<file path="config.mk">
export PLATFORM = asap7
export DESIGN_NAME = axi_channel_buffer_flat
export DESIGN_NICKNAME = d
export VERILOG_FILES = /design/src/rtl/axi_channel_buffer_if.sv /design/src/rtl/axi_channel_buffer.sv /design/src/flat_wrapper.sv
export SDC_FILE = /design/constraint.sdc
export NUM_CORES = 1
export LEC_CHECK = 0
export BUFFER_PORTS_ARGS = -buffer_cell BUFx2_ASAP7_75t_R
export CORE_MARGIN = 2
export CORE_UTILIZATION = 50
export CORNER = TC
export CTS_CLUSTER_SIZE = 40
export DETAILED_ROUTE_END_ITERATION = 10
export PLACE_DENSITY = 0.68
export SLEW_MARGIN = 15
export SYNTH_ARGS = -nofsm -noshare
export SYNTH_HDL_FRONTEND = slang
export SYNTH_HIERARCHICAL = 1
export SYNTH_MINIMUM_KEEP_SIZE = 0
export SYNTH_SLANG_ARGS = --single-unit
</file>
<file path="constraint.sdc">
# times in ps, capacitances in fF
create_clock -name axi_aclk -period 510 [get_ports axi_aclk]
set_input_delay 51 -clock axi_aclk [delete_from_list [all_inputs] [get_ports axi_aclk]]
set_output_delay 51 -clock axi_aclk [all_outputs]
set_load 0.5 [all_outputs]
</file>
<file path="src/rtl/axi_channel_buffer_if.sv">
// AXI4 five-channel bundle; the buffer takes the slave view upstream and
// the master view downstream.
interface axi_channel_buffer_if #(
  parameter int unsigned DATA_WIDTH = 32,
  parameter int unsigned ADDR_WIDTH = 32,
  parameter int unsigned ID_WIDTH   = 2
);
  localparam int unsigned STRB_WIDTH = DATA_WIDTH / 8;

  logic [ID_WIDTH-1:0]   aw_id;
  logic [ADDR_WIDTH-1:0] aw_addr;
  logic [7:0]            aw_len;
  logic [2:0]            aw_size;
  logic [1:0]            aw_burst;
  logic                  aw_lock;
  logic [3:0]            aw_cache;
  logic [2:0]            aw_prot;
  logic [3:0]            aw_qos;
  logic [3:0]            aw_region;
  logic                  aw_valid;
  logic                  aw_ready;

  logic [DATA_WIDTH-1:0] w_data;
  logic [STRB_WIDTH-1:0] w_strb;
  logic                  w_last;
  logic                  w_valid;
  logic                  w_ready;

  logic [ID_WIDTH-1:0]   b_id;
  logic [1:0]            b_resp;
  logic                  b_valid;
  logic                  b_ready;

  logic [ID_WIDTH-1:0]   ar_id;
  logic [ADDR_WIDTH-1:0] ar_addr;
  logic [7:0]            ar_len;
  logic [2:0]            ar_size;
  logic [1:0]            ar_burst;
  logic                  ar_lock;
  logic [3:0]            ar_cache;
  logic [2:0]            ar_prot;
  logic [3:0]            ar_qos;
  logic [3:0]            ar_region;
  logic                  ar_valid;
  logic                  ar_ready;

  logic [ID_WIDTH-1:0]   r_id;
  logic [DATA_WIDTH-1:0] r_data;
  logic [1:0]            r_resp;
  logic                  r_last;
  logic                  r_valid;
  logic                  r_ready;

  modport master (
    output aw_id, aw_addr, aw_len, aw_size, aw_burst, aw_lock, aw_cache, aw_prot, aw_qos,
           aw_region, aw_valid,
    input  aw_ready,
    output w_data, w_strb, w_last, w_valid,
    input  w_ready,
    input  b_id, b_resp, b_valid,
    output b_ready,
    output ar_id, ar_addr, ar_len, ar_size, ar_burst, ar_lock, ar_cache, ar_prot, ar_qos,
           ar_region, ar_valid,
    input  ar_ready,
    input  r_id, r_data, r_resp, r_last, r_valid,
    output r_ready
  );

  modport slave (
    input  aw_id, aw_addr, aw_len, aw_size, aw_burst, aw_lock, aw_cache, aw_prot, aw_qos,
           aw_region, aw_valid,
    output aw_ready,
    input  w_data, w_strb, w_last, w_valid,
    output w_ready,
    output b_id, b_resp, b_valid,
    input  b_ready,
    input  ar_id, ar_addr, ar_len, ar_size, ar_burst, ar_lock, ar_cache, ar_prot, ar_qos,
           ar_region, ar_valid,
    output ar_ready,
    output r_id, r_data, r_resp, r_last, r_valid,
    input  r_ready
  );
endinterface

</file>
<file path="src/rtl/axi_channel_buffer.sv">
// Single-clock AXI4 buffer: one FIFO per channel plus outstanding-transaction
// limiters on AW and AR.
module axi_channel_buffer #(
  parameter int unsigned DATA_WIDTH         = 32,
  parameter int unsigned ADDR_WIDTH         = 32,
  parameter int unsigned ID_WIDTH           = 2,
  parameter int unsigned FIFO_DEPTH         = 4,
  parameter int unsigned MAX_WR_OUTSTANDING = 8,
  parameter int unsigned MAX_RD_OUTSTANDING = 8
) (
  input  logic                                    axi_aclk,
  input  logic                                    axi_aresetn,
  axi_channel_buffer_if.slave                     s_axi,
  axi_channel_buffer_if.master                    m_axi,
  output logic [$clog2(MAX_WR_OUTSTANDING+1)-1:0] wr_outstanding_o,
  output logic [$clog2(MAX_RD_OUTSTANDING+1)-1:0] rd_outstanding_o
);
  localparam int unsigned WR_CNT_W = $clog2(MAX_WR_OUTSTANDING + 1);
  localparam int unsigned RD_CNT_W = $clog2(MAX_RD_OUTSTANDING + 1);
  localparam int unsigned AX_W     = ID_WIDTH + ADDR_WIDTH + 29;
  localparam int unsigned W_W      = DATA_WIDTH + DATA_WIDTH / 8 + 1;
  localparam int unsigned B_W      = ID_WIDTH + 2;
  localparam int unsigned R_W      = ID_WIDTH + DATA_WIDTH + 3;

  if (FIFO_DEPTH < 2 || (FIFO_DEPTH & (FIFO_DEPTH - 1)) != 0) begin : g_bad_depth
    $error("axi_channel_buffer: FIFO_DEPTH must be a power of two >= 2");
  end
  if (DATA_WIDTH < 8 || (DATA_WIDTH % 8) != 0) begin : g_bad_data_width
    $error("axi_channel_buffer: DATA_WIDTH must be a multiple of 8, minimum 8");
  end
  if (ID_WIDTH < 1 || MAX_WR_OUTSTANDING < 1 || MAX_RD_OUTSTANDING < 1) begin : g_bad_limits
    $error("axi_channel_buffer: ID_WIDTH and outstanding limits must be >= 1");
  end

  logic [WR_CNT_W-1:0] wr_cnt_q, wr_cnt_d;
  logic [RD_CNT_W-1:0] rd_cnt_q, rd_cnt_d;
  logic                wr_room, rd_room, aw_fifo_ready, ar_fifo_ready;
  logic                aw_hs, b_hs, ar_hs, r_last_hs;
  logic [AX_W-1:0]     aw_in, aw_out, ar_in, ar_out;
  logic [W_W-1:0]      w_in, w_out;
  logic [B_W-1:0]      b_in, b_out;
  logic [R_W-1:0]      r_in, r_out;

  assign wr_room        = wr_cnt_q < WR_CNT_W'(MAX_WR_OUTSTANDING);
  assign rd_room        = rd_cnt_q < RD_CNT_W'(MAX_RD_OUTSTANDING);
  assign s_axi.aw_ready = aw_fifo_ready & wr_room;
  assign s_axi.ar_ready = ar_fifo_ready & rd_room;

  assign aw_in = {s_axi.aw_id, s_axi.aw_addr, s_axi.aw_len, s_axi.aw_size, s_axi.aw_burst,
                  s_axi.aw_lock, s_axi.aw_cache, s_axi.aw_prot, s_axi.aw_qos, s_axi.aw_region};
  assign {m_axi.aw_id, m_axi.aw_addr, m_axi.aw_len, m_axi.aw_size, m_axi.aw_burst,
          m_axi.aw_lock, m_axi.aw_cache, m_axi.aw_prot, m_axi.aw_qos, m_axi.aw_region} = aw_out;
  assign ar_in = {s_axi.ar_id, s_axi.ar_addr, s_axi.ar_len, s_axi.ar_size, s_axi.ar_burst,
                  s_axi.ar_lock, s_axi.ar_cache, s_axi.ar_prot, s_axi.ar_qos, s_axi.ar_region};
  assign {m_axi.ar_id, m_axi.ar_addr, m_axi.ar_len, m_axi.ar_size, m_axi.ar_burst,
          m_axi.ar_lock, m_axi.ar_cache, m_axi.ar_prot, m_axi.ar_qos, m_axi.ar_region} = ar_out;
  assign w_in  = {s_axi.w_data, s_axi.w_strb, s_axi.w_last};
  assign {m_axi.w_data, m_axi.w_strb, m_axi.w_last} = w_out;
  assign b_in  = {m_axi.b_id, m_axi.b_resp};
  assign {s_axi.b_id, s_axi.b_resp} = b_out;
  assign r_in  = {m_axi.r_id, m_axi.r_data, m_axi.r_resp, m_axi.r_last};
  assign {s_axi.r_id, s_axi.r_data, s_axi.r_resp, s_axi.r_last} = r_out;

  // Address FIFOs see valid only when the limiter has room, so push == upstream handshake.
  axi_channel_buffer_fifo #(.WIDTH(AX_W), .DEPTH(FIFO_DEPTH)) u_aw_fifo (
    .clk(axi_aclk), .rst_n(axi_aresetn),
    .in_valid_i(s_axi.aw_valid & wr_room), .in_ready_o(aw_fifo_ready), .in_data_i(aw_in),
    .out_valid_o(m_axi.aw_valid), .out_ready_i(m_axi.aw_ready), .out_data_o(aw_out));

  axi_channel_buffer_fifo #(.WIDTH(W_W), .DEPTH(FIFO_DEPTH)) u_w_fifo (
    .clk(axi_aclk), .rst_n(axi_aresetn),
    .in_valid_i(s_axi.w_valid), .in_ready_o(s_axi.w_ready), .in_data_i(w_in),
    .out_valid_o(m_axi.w_valid), .out_ready_i(m_axi.w_ready), .out_data_o(w_out));

  axi_channel_buffer_fifo #(.WIDTH(B_W), .DEPTH(FIFO_DEPTH)) u_b_fifo (
    .clk(axi_aclk), .rst_n(axi_aresetn),
    .in_valid_i(m_axi.b_valid), .in_ready_o(m_axi.b_ready), .in_data_i(b_in),
    .out_valid_o(s_axi.b_valid), .out_ready_i(s_axi.b_ready), .out_data_o(b_out));

  axi_channel_buffer_fifo #(.WIDTH(AX_W), .DEPTH(FIFO_DEPTH)) u_ar_fifo (
    .clk(axi_aclk), .rst_n(axi_aresetn),
    .in_valid_i(s_axi.ar_valid & rd_room), .in_ready_o(ar_fifo_ready), .in_data_i(ar_in),
    .out_valid_o(m_axi.ar_valid), .out_ready_i(m_axi.ar_ready), .out_data_o(ar_out));

  axi_channel_buffer_fifo #(.WIDTH(R_W), .DEPTH(FIFO_DEPTH)) u_r_fifo (
    .clk(axi_aclk), .rst_n(axi_aresetn),
    .in_valid_i(m_axi.r_valid), .in_ready_o(m_axi.r_ready), .in_data_i(r_in),
    .out_valid_o(s_axi.r_valid), .out_ready_i(s_axi.r_ready), .out_data_o(r_out));

  assign aw_hs     = s_axi.aw_valid & s_axi.aw_ready;
  assign b_hs      = s_axi.b_valid & s_axi.b_ready;
  assign ar_hs     = s_axi.ar_valid & s_axi.ar_ready;
  assign r_last_hs = s_axi.r_valid & s_axi.r_ready & s_axi.r_last;

  // Saturating up/down counters; coincident request and response cancel out.
  always_comb begin
    wr_cnt_d = wr_cnt_q;
    rd_cnt_d = rd_cnt_q;
    if (aw_hs && !b_hs && wr_room) begin
      wr_cnt_d = wr_cnt_q + WR_CNT_W'(1);
    end else if (!aw_hs && b_hs && wr_cnt_q != '0) begin
      wr_cnt_d = wr_cnt_q - WR_CNT_W'(1);
    end
    if (ar_hs && !r_last_hs && rd_room) begin
      rd_cnt_d = rd_cnt_q + RD_CNT_W'(1);
    end else if (!ar_hs && r_last_hs && rd_cnt_q != '0) begin
      rd_cnt_d = rd_cnt_q - RD_CNT_W'(1);
    end
  end

  always_ff @(posedge axi_aclk or negedge axi_aresetn) begin
    if (!axi_aresetn) begin
      wr_cnt_q <= '0;
      rd_cnt_q <= '0;
    end else begin
      wr_cnt_q <= wr_cnt_d;
      rd_cnt_q <= rd_cnt_d;
    end
  end

  assign wr_outstanding_o = wr_cnt_q;
  assign rd_outstanding_o = rd_cnt_q;
endmodule

// Registered-storage FIFO, no bypass; ready is held low in reset and when full.
module axi_channel_buffer_fifo #(
  parameter int unsigned WIDTH = 8,
  parameter int unsigned DEPTH = 4
) (
  input  logic             clk,
  input  logic             rst_n,
  input  logic             in_valid_i,
  output logic             in_ready_o,
  input  logic [WIDTH-1:0] in_data_i,
  output logic             out_valid_o,
  input  logic             out_ready_i,
  output logic [WIDTH-1:0] out_data_o
);
  localparam int unsigned PTR_W = $clog2(DEPTH);
  localparam int unsigned CNT_W = PTR_W + 1;

  logic [WIDTH-1:0] mem_q [DEPTH];
  logic [PTR_W-1:0] wr_ptr_q, wr_ptr_d, rd_ptr_q, rd_ptr_d;
  logic [CNT_W-1:0] cnt_q, cnt_d;
  logic             push, pop;

  assign in_ready_o  = rst_n & (cnt_q < CNT_W'(DEPTH));
  assign out_valid_o = (cnt_q != '0);
  assign out_data_o  = mem_q[rd_ptr_q];
  assign push        = in_valid_i & in_ready_o;
  assign pop         = out_valid_o & out_ready_i;

  always_comb begin
    wr_ptr_d = wr_ptr_q + PTR_W'(push);
    rd_ptr_d = rd_ptr_q + PTR_W'(pop);
    cnt_d    = cnt_q;
    if (push && !pop) begin
      cnt_d = cnt_q + CNT_W'(1);
    end else if (!push && pop) begin
      cnt_d = cnt_q - CNT_W'(1);
    end
  end

  always_ff @(posedge clk or negedge rst_n) begin
    if (!rst_n) begin
      wr_ptr_q <= '0;
      rd_ptr_q <= '0;
      cnt_q    <= '0;
    end else begin
      wr_ptr_q <= wr_ptr_d;
      rd_ptr_q <= rd_ptr_d;
      cnt_q    <= cnt_d;
    end
  end

  always_ff @(posedge clk) begin
    if (push) begin
      mem_q[wr_ptr_q] <= in_data_i;
    end
  end
endmodule

</file>
<file path="src/flat_wrapper.sv">
// flat-port wrapper written by rule: the top's interface ports become plain ports
module axi_channel_buffer_flat 
#(
  parameter int unsigned DATA_WIDTH         = 32,
  parameter int unsigned ADDR_WIDTH         = 32,
  parameter int unsigned ID_WIDTH           = 2,
  parameter int unsigned FIFO_DEPTH         = 4,
  parameter int unsigned MAX_WR_OUTSTANDING = 8,
  parameter int unsigned MAX_RD_OUTSTANDING = 8
)
  (axi_aclk, axi_aresetn, wr_outstanding_o, rd_outstanding_o, s_axi_aw_id, s_axi_aw_addr, s_axi_aw_len, s_axi_aw_size, s_axi_aw_burst, s_axi_aw_lock, s_axi_aw_cache, s_axi_aw_prot, s_axi_aw_qos, s_axi_aw_region, s_axi_aw_valid, s_axi_aw_ready, s_axi_w_data, s_axi_w_strb, s_axi_w_last, s_axi_w_valid, s_axi_w_ready, s_axi_b_id, s_axi_b_resp, s_axi_b_valid, s_axi_b_ready, s_axi_ar_id, s_axi_ar_addr, s_axi_ar_len, s_axi_ar_size, s_axi_ar_burst, s_axi_ar_lock, s_axi_ar_cache, s_axi_ar_prot, s_axi_ar_qos, s_axi_ar_region, s_axi_ar_valid, s_axi_ar_ready, s_axi_r_id, s_axi_r_data, s_axi_r_resp, s_axi_r_last, s_axi_r_valid, s_axi_r_ready, m_axi_aw_id, m_axi_aw_addr, m_axi_aw_len, m_axi_aw_size, m_axi_aw_burst, m_axi_aw_lock, m_axi_aw_cache, m_axi_aw_prot, m_axi_aw_qos, m_axi_aw_region, m_axi_aw_valid, m_axi_aw_ready, m_axi_w_data, m_axi_w_strb, m_axi_w_last, m_axi_w_valid, m_axi_w_ready, m_axi_b_id, m_axi_b_resp, m_axi_b_valid, m_axi_b_ready, m_axi_ar_id, m_axi_ar_addr, m_axi_ar_len, m_axi_ar_size, m_axi_ar_burst, m_axi_ar_lock, m_axi_ar_cache, m_axi_ar_prot, m_axi_ar_qos, m_axi_ar_region, m_axi_ar_valid, m_axi_ar_ready, m_axi_r_id, m_axi_r_data, m_axi_r_resp, m_axi_r_last, m_axi_r_valid, m_axi_r_ready);
  axi_channel_buffer_if #(.DATA_WIDTH(DATA_WIDTH), .ADDR_WIDTH(ADDR_WIDTH), .ID_WIDTH(ID_WIDTH)) s_axi_i ();
  axi_channel_buffer_if #(.DATA_WIDTH(DATA_WIDTH), .ADDR_WIDTH(ADDR_WIDTH), .ID_WIDTH(ID_WIDTH)) m_axi_i ();
  input  logic axi_aclk;
  input  logic axi_aresetn;
  output logic [$clog2(MAX_WR_OUTSTANDING+1)-1:0] wr_outstanding_o;
  output logic [$clog2(MAX_RD_OUTSTANDING+1)-1:0] rd_outstanding_o;
  input wire logic [$bits(s_axi_i.aw_id)-1:0] s_axi_aw_id;
  input wire logic [$bits(s_axi_i.aw_addr)-1:0] s_axi_aw_addr;
  input wire logic [$bits(s_axi_i.aw_len)-1:0] s_axi_aw_len;
  input wire logic [$bits(s_axi_i.aw_size)-1:0] s_axi_aw_size;
  input wire logic [$bits(s_axi_i.aw_burst)-1:0] s_axi_aw_burst;
  input wire logic [$bits(s_axi_i.aw_lock)-1:0] s_axi_aw_lock;
  input wire logic [$bits(s_axi_i.aw_cache)-1:0] s_axi_aw_cache;
  input wire logic [$bits(s_axi_i.aw_prot)-1:0] s_axi_aw_prot;
  input wire logic [$bits(s_axi_i.aw_qos)-1:0] s_axi_aw_qos;
  input wire logic [$bits(s_axi_i.aw_region)-1:0] s_axi_aw_region;
  input wire logic [$bits(s_axi_i.aw_valid)-1:0] s_axi_aw_valid;
  output wire logic [$bits(s_axi_i.aw_ready)-1:0] s_axi_aw_ready;
  input wire logic [$bits(s_axi_i.w_data)-1:0] s_axi_w_data;
  input wire logic [$bits(s_axi_i.w_strb)-1:0] s_axi_w_strb;
  input wire logic [$bits(s_axi_i.w_last)-1:0] s_axi_w_last;
  input wire logic [$bits(s_axi_i.w_valid)-1:0] s_axi_w_valid;
  output wire logic [$bits(s_axi_i.w_ready)-1:0] s_axi_w_ready;
  output wire logic [$bits(s_axi_i.b_id)-1:0] s_axi_b_id;
  output wire logic [$bits(s_axi_i.b_resp)-1:0] s_axi_b_resp;
  output wire logic [$bits(s_axi_i.b_valid)-1:0] s_axi_b_valid;
  input wire logic [$bits(s_axi_i.b_ready)-1:0] s_axi_b_ready;
  input wire logic [$bits(s_axi_i.ar_id)-1:0] s_axi_ar_id;
  input wire logic [$bits(s_axi_i.ar_addr)-1:0] s_axi_ar_addr;
  input wire logic [$bits(s_axi_i.ar_len)-1:0] s_axi_ar_len;
  input wire logic [$bits(s_axi_i.ar_size)-1:0] s_axi_ar_size;
  input wire logic [$bits(s_axi_i.ar_burst)-1:0] s_axi_ar_burst;
  input wire logic [$bits(s_axi_i.ar_lock)-1:0] s_axi_ar_lock;
  input wire logic [$bits(s_axi_i.ar_cache)-1:0] s_axi_ar_cache;
  input wire logic [$bits(s_axi_i.ar_prot)-1:0] s_axi_ar_prot;
  input wire logic [$bits(s_axi_i.ar_qos)-1:0] s_axi_ar_qos;
  input wire logic [$bits(s_axi_i.ar_region)-1:0] s_axi_ar_region;
  input wire logic [$bits(s_axi_i.ar_valid)-1:0] s_axi_ar_valid;
  output wire logic [$bits(s_axi_i.ar_ready)-1:0] s_axi_ar_ready;
  output wire logic [$bits(s_axi_i.r_id)-1:0] s_axi_r_id;
  output wire logic [$bits(s_axi_i.r_data)-1:0] s_axi_r_data;
  output wire logic [$bits(s_axi_i.r_resp)-1:0] s_axi_r_resp;
  output wire logic [$bits(s_axi_i.r_last)-1:0] s_axi_r_last;
  output wire logic [$bits(s_axi_i.r_valid)-1:0] s_axi_r_valid;
  input wire logic [$bits(s_axi_i.r_ready)-1:0] s_axi_r_ready;
  output wire logic [$bits(m_axi_i.aw_id)-1:0] m_axi_aw_id;
  output wire logic [$bits(m_axi_i.aw_addr)-1:0] m_axi_aw_addr;
  output wire logic [$bits(m_axi_i.aw_len)-1:0] m_axi_aw_len;
  output wire logic [$bits(m_axi_i.aw_size)-1:0] m_axi_aw_size;
  output wire logic [$bits(m_axi_i.aw_burst)-1:0] m_axi_aw_burst;
  output wire logic [$bits(m_axi_i.aw_lock)-1:0] m_axi_aw_lock;
  output wire logic [$bits(m_axi_i.aw_cache)-1:0] m_axi_aw_cache;
  output wire logic [$bits(m_axi_i.aw_prot)-1:0] m_axi_aw_prot;
  output wire logic [$bits(m_axi_i.aw_qos)-1:0] m_axi_aw_qos;
  output wire logic [$bits(m_axi_i.aw_region)-1:0] m_axi_aw_region;
  output wire logic [$bits(m_axi_i.aw_valid)-1:0] m_axi_aw_valid;
  input wire logic [$bits(m_axi_i.aw_ready)-1:0] m_axi_aw_ready;
  output wire logic [$bits(m_axi_i.w_data)-1:0] m_axi_w_data;
  output wire logic [$bits(m_axi_i.w_strb)-1:0] m_axi_w_strb;
  output wire logic [$bits(m_axi_i.w_last)-1:0] m_axi_w_last;
  output wire logic [$bits(m_axi_i.w_valid)-1:0] m_axi_w_valid;
  input wire logic [$bits(m_axi_i.w_ready)-1:0] m_axi_w_ready;
  input wire logic [$bits(m_axi_i.b_id)-1:0] m_axi_b_id;
  input wire logic [$bits(m_axi_i.b_resp)-1:0] m_axi_b_resp;
  input wire logic [$bits(m_axi_i.b_valid)-1:0] m_axi_b_valid;
  output wire logic [$bits(m_axi_i.b_ready)-1:0] m_axi_b_ready;
  output wire logic [$bits(m_axi_i.ar_id)-1:0] m_axi_ar_id;
  output wire logic [$bits(m_axi_i.ar_addr)-1:0] m_axi_ar_addr;
  output wire logic [$bits(m_axi_i.ar_len)-1:0] m_axi_ar_len;
  output wire logic [$bits(m_axi_i.ar_size)-1:0] m_axi_ar_size;
  output wire logic [$bits(m_axi_i.ar_burst)-1:0] m_axi_ar_burst;
  output wire logic [$bits(m_axi_i.ar_lock)-1:0] m_axi_ar_lock;
  output wire logic [$bits(m_axi_i.ar_cache)-1:0] m_axi_ar_cache;
  output wire logic [$bits(m_axi_i.ar_prot)-1:0] m_axi_ar_prot;
  output wire logic [$bits(m_axi_i.ar_qos)-1:0] m_axi_ar_qos;
  output wire logic [$bits(m_axi_i.ar_region)-1:0] m_axi_ar_region;
  output wire logic [$bits(m_axi_i.ar_valid)-1:0] m_axi_ar_valid;
  input wire logic [$bits(m_axi_i.ar_ready)-1:0] m_axi_ar_ready;
  input wire logic [$bits(m_axi_i.r_id)-1:0] m_axi_r_id;
  input wire logic [$bits(m_axi_i.r_data)-1:0] m_axi_r_data;
  input wire logic [$bits(m_axi_i.r_resp)-1:0] m_axi_r_resp;
  input wire logic [$bits(m_axi_i.r_last)-1:0] m_axi_r_last;
  input wire logic [$bits(m_axi_i.r_valid)-1:0] m_axi_r_valid;
  output wire logic [$bits(m_axi_i.r_ready)-1:0] m_axi_r_ready;
  assign s_axi_i.aw_id = s_axi_aw_id;
  assign s_axi_i.aw_addr = s_axi_aw_addr;
  assign s_axi_i.aw_len = s_axi_aw_len;
  assign s_axi_i.aw_size = s_axi_aw_size;
  assign s_axi_i.aw_burst = s_axi_aw_burst;
  assign s_axi_i.aw_lock = s_axi_aw_lock;
  assign s_axi_i.aw_cache = s_axi_aw_cache;
  assign s_axi_i.aw_prot = s_axi_aw_prot;
  assign s_axi_i.aw_qos = s_axi_aw_qos;
  assign s_axi_i.aw_region = s_axi_aw_region;
  assign s_axi_i.aw_valid = s_axi_aw_valid;
  assign s_axi_aw_ready = s_axi_i.aw_ready;
  assign s_axi_i.w_data = s_axi_w_data;
  assign s_axi_i.w_strb = s_axi_w_strb;
  assign s_axi_i.w_last = s_axi_w_last;
  assign s_axi_i.w_valid = s_axi_w_valid;
  assign s_axi_w_ready = s_axi_i.w_ready;
  assign s_axi_b_id = s_axi_i.b_id;
  assign s_axi_b_resp = s_axi_i.b_resp;
  assign s_axi_b_valid = s_axi_i.b_valid;
  assign s_axi_i.b_ready = s_axi_b_ready;
  assign s_axi_i.ar_id = s_axi_ar_id;
  assign s_axi_i.ar_addr = s_axi_ar_addr;
  assign s_axi_i.ar_len = s_axi_ar_len;
  assign s_axi_i.ar_size = s_axi_ar_size;
  assign s_axi_i.ar_burst = s_axi_ar_burst;
  assign s_axi_i.ar_lock = s_axi_ar_lock;
  assign s_axi_i.ar_cache = s_axi_ar_cache;
  assign s_axi_i.ar_prot = s_axi_ar_prot;
  assign s_axi_i.ar_qos = s_axi_ar_qos;
  assign s_axi_i.ar_region = s_axi_ar_region;
  assign s_axi_i.ar_valid = s_axi_ar_valid;
  assign s_axi_ar_ready = s_axi_i.ar_ready;
  assign s_axi_r_id = s_axi_i.r_id;
  assign s_axi_r_data = s_axi_i.r_data;
  assign s_axi_r_resp = s_axi_i.r_resp;
  assign s_axi_r_last = s_axi_i.r_last;
  assign s_axi_r_valid = s_axi_i.r_valid;
  assign s_axi_i.r_ready = s_axi_r_ready;
  assign m_axi_aw_id = m_axi_i.aw_id;
  assign m_axi_aw_addr = m_axi_i.aw_addr;
  assign m_axi_aw_len = m_axi_i.aw_len;
  assign m_axi_aw_size = m_axi_i.aw_size;
  assign m_axi_aw_burst = m_axi_i.aw_burst;
  assign m_axi_aw_lock = m_axi_i.aw_lock;
  assign m_axi_aw_cache = m_axi_i.aw_cache;
  assign m_axi_aw_prot = m_axi_i.aw_prot;
  assign m_axi_aw_qos = m_axi_i.aw_qos;
  assign m_axi_aw_region = m_axi_i.aw_region;
  assign m_axi_aw_valid = m_axi_i.aw_valid;
  assign m_axi_i.aw_ready = m_axi_aw_ready;
  assign m_axi_w_data = m_axi_i.w_data;
  assign m_axi_w_strb = m_axi_i.w_strb;
  assign m_axi_w_last = m_axi_i.w_last;
  assign m_axi_w_valid = m_axi_i.w_valid;
  assign m_axi_i.w_ready = m_axi_w_ready;
  assign m_axi_i.b_id = m_axi_b_id;
  assign m_axi_i.b_resp = m_axi_b_resp;
  assign m_axi_i.b_valid = m_axi_b_valid;
  assign m_axi_b_ready = m_axi_i.b_ready;
  assign m_axi_ar_id = m_axi_i.ar_id;
  assign m_axi_ar_addr = m_axi_i.ar_addr;
  assign m_axi_ar_len = m_axi_i.ar_len;
  assign m_axi_ar_size = m_axi_i.ar_size;
  assign m_axi_ar_burst = m_axi_i.ar_burst;
  assign m_axi_ar_lock = m_axi_i.ar_lock;
  assign m_axi_ar_cache = m_axi_i.ar_cache;
  assign m_axi_ar_prot = m_axi_i.ar_prot;
  assign m_axi_ar_qos = m_axi_i.ar_qos;
  assign m_axi_ar_region = m_axi_i.ar_region;
  assign m_axi_ar_valid = m_axi_i.ar_valid;
  assign m_axi_i.ar_ready = m_axi_ar_ready;
  assign m_axi_i.r_id = m_axi_r_id;
  assign m_axi_i.r_data = m_axi_r_data;
  assign m_axi_i.r_resp = m_axi_r_resp;
  assign m_axi_i.r_last = m_axi_r_last;
  assign m_axi_i.r_valid = m_axi_r_valid;
  assign m_axi_r_ready = m_axi_i.r_ready;
  axi_channel_buffer #(.DATA_WIDTH(DATA_WIDTH), .ADDR_WIDTH(ADDR_WIDTH), .ID_WIDTH(ID_WIDTH), .FIFO_DEPTH(FIFO_DEPTH), .MAX_WR_OUTSTANDING(MAX_WR_OUTSTANDING), .MAX_RD_OUTSTANDING(MAX_RD_OUTSTANDING)) u_core (.axi_aclk(axi_aclk), .axi_aresetn(axi_aresetn), .s_axi(s_axi_i), .m_axi(m_axi_i), .wr_outstanding_o(wr_outstanding_o), .rd_outstanding_o(rd_outstanding_o));
endmodule
</file>
# Word-level counts from Yosys, hierarchy flattened
# Memories as Yosys holds them, arrays and structs flattened.
# Cells that the tools add are included.
[word_totals]
n_memories = 5
ram_bits = 816
word_cells = 144
output_inout_bits = 222
ff_bits = 43
[op_classes]
n_mux = 24
n_addsub = 24
bitwise_logic = 22
reduce_logical = 45
magnitude_cmp = 7
[mem_list]
columns = ["memory", "words", "width", "rd", "rd_clocked_by_memory_dff", "write_ports", "line", "text"]
rows = [
  ["u_core.u_ar_fifo.mem_q", 4, 63, 1, 0, 1, "axi_channel_buffer.sv:142", "logic [WIDTH-1:0] mem_q [DEPTH];"],
  ["u_core.u_aw_fifo.mem_q", 4, 63, 1, 0, 1, "axi_channel_buffer.sv:142", ""],
  ["u_core.u_r_fifo.mem_q", 4, 37, 1, 0, 1, "axi_channel_buffer.sv:142", ""],
  ["u_core.u_w_fifo.mem_q", 4, 37, 1, 0, 1, "axi_channel_buffer.sv:142", ""],
  ["u_core.u_b_fifo.mem_q", 4, 4, 1, 0, 1, "axi_channel_buffer.sv:142", ""],
]
[ops]
columns = ["op", "n"]
rows = [
  ["$mux W3", 10],
  ["$and A1 B1 Y1", 22],
  ["$add A2 B1 Y2", 10],
  ["$logic_and A1 B1 Y1", 18],
  ["$mux W4", 4],
  ["$add A3 B1 Y3 const B", 5],
  ["$lt A3 B3 Y1 const B", 5],
  ["$reduce_bool A3 Y1", 5],
  ["$sub A3 B1 Y3 const B", 5],
  ["$reduce_bool A2 Y1", 7],
  ["$logic_not A1 Y1", 13],
  ["$mux W1", 10],
  ["$add A4 B1 Y4 const B", 2],
  ["$lt A4 B4 Y1 const B", 2],
  ["$reduce_bool A4 Y1", 2],
  ["$sub A4 B1 Y4 const B", 2],
]

# Logic depth before layout (Yosys ltp)
# Gate-level depths: netlist (run 1).
[depth]
ltp_word = 9
depth_mapped = 12
mapped_depth_nobuf = 10

# Hierarchy
# The synthesis (run 1) kept the hierarchy.
[modules_own_cells]
columns = ["module", "instances", "seq_area_each_um2", "cells_per_inst", "area_each_um2"]
rows = [
  ["axi_channel_buffer_fifo at u_core.u_r_fifo ...", 2, 45.810, 880, 111.216],
  ["axi_channel_buffer_fifo at u_core.u_ar_fifo", 1, 76.137, 1516, 183.854],
  ["axi_channel_buffer_fifo at u_core.u_aw_fifo", 1, 76.137, 1455, 183.285],
  ["axi_channel_buffer_fifo at u_core.u_b_fifo", 1, 7.319, 140, 18.692],
  ["axi_channel_buffer", 1, 3.033, 67, 8.908],
]

# Worst setup path after synthesis (run 1)
# OpenSTA, ideal clock, no wires.
[synth_timing]
path_kind = "register to register"
from = "register u_core.u_r_fifo.rd_ptr_q[0]"
to = "register u_core.rd_cnt_q[2], in the netlist u_core/rd_outstanding_o[2]"
slack_ps = 135.1
setup_ps = 25.4
stages_incl_launch_ff = 13
path_buffers = 3
arrival_ps = 349.5
path_cell_list = "DFFASRHQNx1 > BUFx3 > BUFx2 > BUFx2 > OA21x2 > AO21x1 > NAND3x1 > NAND2x1 > INVx2 > FAx1 > OR4x1 > OA21x2 > XNOR2x1"
[synth_via]
elab_chain_cells = 6
[synth_lines]
columns = ["element", "line", "text"]
rows = [
  ["from (decl)", "axi_channel_buffer.sv:143", "logic [PTR_W-1:0] wr_ptr_q, wr_ptr_d, rd_ptr_q, rd_ptr_d;"],
  ["from (signal assigned)", "axi_channel_buffer.sv:171", "rd_ptr_q <= rd_ptr_d;"],
  ["$mem_v2 Z4 W37 (*)", "n/a", ""],
  ["via s_axi_r_last", "flat_wrapper.sv:54", "output wire logic [$bits(s_axi_i.r_last)-1:0] s_axi_r_last;"],
  ["$and A1 B1 Y1 (*)", "axi_channel_buffer.sv:93", "assign r_last_hs = s_axi.r_valid & s_axi.r_ready & s_axi.r_last;"],
  ["$logic_not A1 Y1", "axi_channel_buffer.sv:104", "if (ar_hs && !r_last_hs && rd_room) begin"],
  ["$logic_and A1 B1 Y1 (2 in series)", "axi_channel_buffer.sv:104", ""],
  ["$mux W4 or $reduce_bool A2 Y1 (tied branches)", "n/a", ""],
  ["to (signal assigned)", "axi_channel_buffer.sv:117", "rd_cnt_q <= rd_cnt_d;"],
  ["to (decl)", "axi_channel_buffer.sv:36", "logic [RD_CNT_W-1:0] rd_cnt_q, rd_cnt_d;"],
]
# Mark *: on every way through the listed nets, which the timed path passes. The rest lies on a longest branch.
# A chain may end at the register's enable or synchronous reset.

# Worst setup path in the final report (run 1)
[layout_timing]
from = "register u_core.u_aw_fifo.rd_ptr_q[0]"
to = "output m_axi_aw_lock"
[layout_via]
elab_chain_cells = 1
[layout_lines]
columns = ["element", "line", "text"]
rows = [
  ["from (decl)", "axi_channel_buffer.sv:143", ""],
  ["from (signal assigned)", "axi_channel_buffer.sv:171", ""],
  ["$mem_v2 Z4 W63", "n/a", ""],
  ["to (decl)", "flat_wrapper.sv:62", "output wire logic [$bits(m_axi_i.aw_lock)-1:0] m_axi_aw_lock;"],
]
# Every way passes these cells.

==> impl_metrics.py, run 1 <==
metrics = {
    "clocking": {
        "ctsResizeCount": 0,
        "ctsRootBufferMaster": "BUFx8",
        "cts_tree": "done",
        "clkTransAtPathRegs_ps": 19,
        "post-cts-setup-buffer-count": 0,
        "clk_path_buf_depth": 3,
        "cts_buffers": 48,
        "clk_latency_ps": 105,
        "cts.sinks": 859,
        "cts_htree_levels": 2,
    },
    "layout": {
        "mostFrequentLayoutCells": "BUFx2, DFFHQNx1, INVx1, OA21x2, AO21x1",
        "seq_area_um2": 254,
        "diodes": 0,
        "area_growth_pct": 11.1,
        "drive_above_1_share_pct": 40.0,
        "nets": 5836,
        "layout_commonest_cell": "BUFx2",
        "multi_input_area_um2": 286,
        "fill_cells": 6439,
        "post-route-util_pct": 56.2,
    },
    "hold_path": {
        "hp-class": "in -> reg",
        "min_to": "u_core/u_ar_fifo/mem_q[2][5]",
        "hp-start": "s_axi_ar_qos[1]",
        "holdPathStages": 4,
    },
    "power_and_ir_drop": {
        "total_power_mw": 11.2,
        "leakagePower_nw": 591,
        "vdd_ir_drop_max_uv": 6360,
        "p_per_area_nw_per_um2": 16400,
    },
    "floorplan": {
        "core_area_um2": 1220,
        "start_util_pct": 50.6,
        "die_w_um": 39.1,
        "die-area_um2": 1530,
        "chipHeight_um": 39.1,
        "rows": 129,
        "ios": 438,
    },
    "sta": {
        "rsz0062_at_grt": "false",
        "finClkSkew_ps": 11.5,
        "fin_crit_ps": 495,
        "whs_ps": 7.88,
        "setup_tns_ps": 0,
        "clock.fmax_mhz": 2020,
        "tightest_slew_ps": 238,
        "maxSlewViolCount": 0,
        "min_period_over_period_pct": 97.1,
        "finalSetupViolCount": 0,
        "finalHoldViolCount": 0,
        "slew_headroom_pct": 25.6,
    },
    "drt": {
        "vias": 46800,
        "drt_pass1_iterations": 4,
        "drc": 0,
        "drt-wirelength-per-cell_um": 2.58,
        "wl_m2_um": 6070,
        "wl_m3_um": 7040,
        "drtIter0Drc": 1054,
        "viasPerCell": 7.82,
        "ant_nets": 0,
        "wirelength_um": 15400,
        "route.m4.wl_um": 1780,
    },
    "worst_setup_path": {
        "worstPathArrival_ps": 444,
        "endpoint_kind": "output pin",
        "worst_setup_path_start_kind": "flop",
        "cp_slowest_stage_delay_ps": 118,
        "worst-setup-path-type": "reg -> out",
        "r2r_start": "u_core/u_aw_fifo/cnt_q[2]",
        "rr_worst_depth": 5,
        "r2r_slack_ps": 101,
        "cp_top_family": "flip-flops",
        "crit_chain": "BUFx10 > OA211x2 > AO21x1 > BUFx2",
        "reg2reg_to": "u_core/u_aw_fifo/mem_q[0][18]",
        "crit_slowest_cell": "DFFASRHQNx1",
        "cp_max_fo": 82,
        "cp.required_ps": 459,
        "critical_path_buf_inv_count": 2,
    },
    "synthesis": {
        "ys_ff_latch": 859,
        "ys.warnings.count": 38,
        "synth_area_per_cell_um2": 0.125,
        "ys_types": 44,
        "synthCells": 4938,
        "synth_flop_cell": "DFFHQNx1",
        "synth_seq_area_share_pct": 41.2,
        "synth_area_um2": 617,
        "synthArstFlopShare_pct": 5.01,
    },
    "global_route": {
        "gr-usage-m3_pct": 22.5,
        "grt_pass1_wl_um": 23200,
        "m2_usage_pct": 28.0,
        "grt_max_degree": 102,
        "grt_pass1_vias": 42100,
        "use_m4_pct": 3.48,
        "gr-total-overflow": 0,
        "busiest_layer": "M2",
        "grt_use_total_pct": 11.6,
    },
    "place": {
        "port_buffers": 437,
        "dpl.hpwl_um": 8780,
        "gp_congestion": 0.573,
    },
    "run_status": {
        "status": "complete, no violations",
    },
    "run": {
        "drv_cap": 0,
    },
}
==> state kept, by name (all words and copies together), names as in the netlist, 4 cells and up <==
signal	count
u_core/rd_outstanding_o	4
u_core/u_ar_fifo/mem_q	252
u_core/u_aw_fifo/mem_q	252
u_core/u_r_fifo/mem_q	148
u_core/wr_outstanding_o	4
u_core/u_w_fifo/mem_q	148
u_core/u_b_fifo/mem_q	16
==> repair_timing <==
action,in CTS,in global routing
hold endpoints to repair,853,5
setup endpoints to repair,0,0
hold buffers,519,4
==> cells in the mapped netlist, drive strengths merged (14+ instances only) <==
| library cell | n | area, um^2 |
|---|---|---|
| AND2 | 75 | 6.68 |
| BUF | 460 | 43.6 |
| DFFHQN | 816 | 238 |
| DFFASRHQN | 43 | 16.3 |
| NAND2 | 354 | 31.1 |
| AND4 | 221 | 22.6 |
| OA21 | 562 | 57.4 |
| AND3 | 28 | 3.53 |
| OA211 | 210 | 24.5 |
| NOR2 | 215 | 18.8 |
| OR3 | 20 | 1.76 |
| INV | 739 | 32.6 |
| OR4 | 433 | 44.2 |
| XNOR2 | 14 | 2.30 |
| AO21 | 678 | 62.3 |
| AND5 | 15 | 3.32 |
==> power breakdown <==
part | leakage (nW) | total (mW) | internal (mW) | switching, mW
clock | 31.6 | 1.54 | 0.810 | 0.732
combinational | 366 | 5.39 | 2.78 | 2.61
sequential | 193 | 4.31 | 3.74 | 0.566
==> cell families after synthesis <==
group                      count (synthesis)  share of synthesized area, %
other                                      6                        0.0425
AOI/OAI and AO/OA                       1482                          24.2
xor gates and xnor gates                  14                         0.373
buffers and inverters                   1199                          12.4
and+or+nand+nor                         1372                          21.7
DFF                                      859                          41.2
adders and majority gates                  6                         0.198
==> worst min-delay path, cell delays in order <==
cell	delay, ps
BUFx2	17
BUFx2	21
AND4x1	17
AO21x2	19
==> worst max-delay path by stage <==
stage,from,to,slack [ps],cells past startpoint
after detailed placement,u_core/u_aw_fifo/cnt_q[2],u_core/u_aw_fifo/cnt_q[1],123,7
after global placement,u_core/u_aw_fifo/cnt_q[2],u_core/u_aw_fifo/cnt_q[1],123,7
after floorplan,u_core/u_r_fifo/rd_ptr_q[0],u_core/rd_outstanding_o[2],135,12
after CTS,u_core/u_r_fifo/rd_ptr_q[1],s_axi_r_data[13],33,6
after global routing,u_core/u_aw_fifo/rd_ptr_q[0],m_axi_aw_addr[7],15,5
final,u_core/u_aw_fifo/rd_ptr_q[0],m_axi_aw_lock,15,4
==> layer usage <==
metal  vias to the layer above  part of all wire (%)
M1                       18000                     -
M2                       25200                    39
M3                        3097                    46
M4                         388                    12
M5                           6                   3.2
M6                           0                 0.019
M7                           -                     0
==> stage by stage <==
step | worst slack [ps] | area [um^2] | cells
2_1_floorplan | 135 | 619 | 4975
3_3_place_gp | 123 | 627 | 5364
3_5_place_dp | 123 | 627 | 5364
4_1_cts | 32.9 | 685 | 5971
5_1_grt | 15.2 | 686 | 5975
6_report | 14.5 | 686 | 5975
==> area by class of cell <==
class                   instances  area share (%)
repair buffers               1049            11.7
clock inverters                16           0.225
inverters                     739            4.76
clock buffers                  72            2.83
well taps                     323            1.37
flip-flops and latches        859            37.1
tie cells                      43           0.274
multi-input cells            2874            41.8
No activity file was read; power rests on OpenSTA's default activity.
==> run 2: changes to the inputs <==
--- a/config.mk
+++ b/config.mk
@@ -11,7 +11,7 @@
 export CORNER = TC
 export CTS_CLUSTER_SIZE = 40
 export DETAILED_ROUTE_END_ITERATION = 10
-export PLACE_DENSITY = 0.68
+export PLACE_DENSITY = 0.82
 export SLEW_MARGIN = 15
 export SYNTH_ARGS = -nofsm -noshare
 export SYNTH_HDL_FRONTEND = slang
==> run 2 against run 1 <==
Against the previous run: via count rose by 1.5%; critical path type unchanged; design area about the same; critical endpoint is now m_axi_ar_addr[16]; largest cell class unchanged; sequential power barely moved.
==> impl_metrics.py, run 2 (same netlist as run 1, synthesis figures left out) <==
metrics = {
    "floorplan": {
        "die_w_um": 39.1,
        "rows": 129,
        "ios": 438,
        "die-area_um2": 1530,
        "chipHeight_um": 39.1,
        "core_area_um2": 1220,
        "start_util_pct": 50.6,
    },
    "worst_setup_path": {
        "r2r_slack_ps": 74,
        "cp.required_ps": 459,
        "cp_max_fo": 80,
        "worst_setup_path_start_kind": "flop",
        "r2r_start": "u_core/u_aw_fifo/wr_ptr_q[1]",
        "reg2reg_to": "u_core/u_aw_fifo/mem_q[0][13]",
        "endpoint_kind": "output pin",
        "rr_worst_depth": 6,
        "crit_path_end": "m_axi_ar_addr[16]",
        "worstPathArrival_ps": 438,
        "crit_start": "u_core/u_ar_fifo/rd_ptr_q[1]",
        "worst-setup-path-type": "reg -> out",
    },
    "sta": {
        "maxSlewViolCount": 0,
        "finalSetupViolCount": 0,
        "clock.fmax_mhz": 2050,
        "tightest_slew_ps": 263,
        "rsz0062_at_grt": "false",
        "min_period_over_period_pct": 95.8,
        "whs_ps": 9.27,
        "fin_ws_ps": 21.4,
        "finClkSkew_ps": 13.5,
        "finalHoldViolCount": 0,
        "fin_crit_ps": 489,
        "setup_tns_ps": 0,
        "slew_headroom_pct": 17.9,
    },
    "power_and_ir_drop": {
        "seqPwrFrac_pct": 38.1,
        "p_int_mw": 7.36,
        "vdd_ir_drop_max_uv": 7970,
        "p_comb_share_pct": 48.1,
        "pwr-share-clk_pct": 13.8,
        "leakagePower_nw": 593,
        "switching_share_pct": 34.8,
        "p_per_area_nw_per_um2": 16400,
        "p_sw_mw": 3.92,
    },
    "place": {
        "gp_congestion": 0.572,
        "port_buffers": 437,
        "dp_slack_ps": 136,
        "dp_cells": 5356,
        "postPlaceCellArea_um2": 626,
        "dpl.hpwl_um": 8730,
    },
    "global_route": {
        "grt_pass1_wl_um": 23000,
        "grt_use_total_pct": 11.4,
        "gr-total-overflow": 0,
        "grt_pass1_vias": 42900,
        "grt_max_degree": 151,
    },
    "drt": {
        "drc": 0,
        "ant_nets": 0,
        "drt_pass1_iterations": 4,
        "viasPerCell": 7.97,
        "wirelength_um": 15200,
        "drt-wirelength-per-cell_um": 2.56,
        "drtIter0Drc": 1339,
        "vias": 47500,
    },
    "clocking": {
        "cts_tree": "done",
        "ctsResizeCount": 0,
        "clk_path_buf_depth": 3,
        "ctsRootBufferMaster": "BUFx8",
        "cts.sinks": 859,
        "cts_htree_levels": 2,
        "clk_latency_ps": 107,
        "cts_buffers": 47,
        "clkTransAtPathRegs_ps": 18,
    },
    "layout": {
        "nets": 5818,
        "area_growth_pct": 11.2,
        "layoutNonFillerInstCount": 5956,
        "mostFrequentLayoutCells": "BUFx2, DFFHQNx1, INVx1, OA21x2, AO21x1",
        "diodes": 0,
        "drive_above_1_share_pct": 39.7,
        "largest_registers": "u_core/u_ar_fifo/mem_q (252), u_core/u_aw_fifo/mem_q (252)",
        "layout_commonest_cell": "BUFx2",
        "fin_area_um2": 686,
        "fill_cells": 5673,
    },
    "hold_path": {
        "hp-class": "in -> reg",
    },
    "run_status": {
        "status": "complete, no violations",
    },
    "run": {
        "drv_cap": 0,
    },
}
[run 2: worst min path at each step]
stage,from,to,slack (ps),depth (start not counted)
5_1_grt,s_axi_ar_id[1],u_core/u_ar_fifo/mem_q[0][62],0.03,4
6_report,s_axi_aw_addr[0],u_core/u_aw_fifo/mem_q[0][29],9,4
3_5_place_dp,u_core/u_b_fifo/mem_q[1][3],u_core/u_b_fifo/mem_q[1][3],51,1
2_1_floorplan,axi_aresetn,u_core/rd_outstanding_o[0],30,0
3_3_place_gp,u_core/u_b_fifo/mem_q[1][3],u_core/u_b_fifo/mem_q[1][3],51,1
4_1_cts,s_axi_w_data[28],u_core/u_w_fifo/mem_q[3][33],0.01,4
[run 2: final cells by class]
cell class | count | area (um^2) | share of cell area (%)
tap | 323 | 9.42 | 1.37
clock inverter | 17 | 2.20 | 0.321
sequential | 859 | 254 | 37.0
multi-input combinational | 2874 | 286 | 41.7
clock buffer | 69 | 19.6 | 2.85
tie | 43 | 1.88 | 0.274
inverter | 739 | 32.7 | 4.76
timing repair buffer | 1032 | 79.9 | 11.6
[run 2: what timing repair did]
item | 4_1_cts | 5_1_grt
endpoints found under the setup margin | 0 | 17
hold buffers | 497 | 12
setup buffers | 0 | 1
hold endpoints to repair | 838 | 12
[run 2: metal layers]
| metal | track usage, % | vias to the layer above | wire length, um | part of all wire [%] |
|---|---|---|---|---|
| M5 | 2.75 | 2 | 573 | 3.8 |
| M2 | 26.3 | 25100 | 5270 | 35 |
| M7 | 0 | - | 0 | 0 |
| M1 | - | 18000 | - | - |
| M4 | 3.39 | 411 | 2120 | 14 |
| M6 | 0 | 0 | 0 | 0 |
| M3 | 22.9 | 3931 | 7270 | 48 |
[run 2: power groups by stage]
stage                     Clock (mW)  Sequential [mW]  Combinational (mW)
after global routing            1.62             4.35                5.67
after CTS                       1.56             4.31                5.35
after floorplan                    0             4.27                4.37
final                           1.56             4.30                5.42
after detailed placement           0             4.38                5.17
after global placement             0             4.37                5.13
[run 2: metrics by stage]
step	total power [mW]	util, %
CTS	11.2	56.0
floorplan	8.64	-
global placement	9.50	51.3
global route	11.6	56.2
detailed placement	9.55	51.3
finish	11.3	56.2
[run 2: critical path, cell delays in order, from the launching register on]
cell	delay, ps
DFFASRHQNx1	102
BUFx10	54
OA211x2	70
AO21x1	28
BUFx2	24
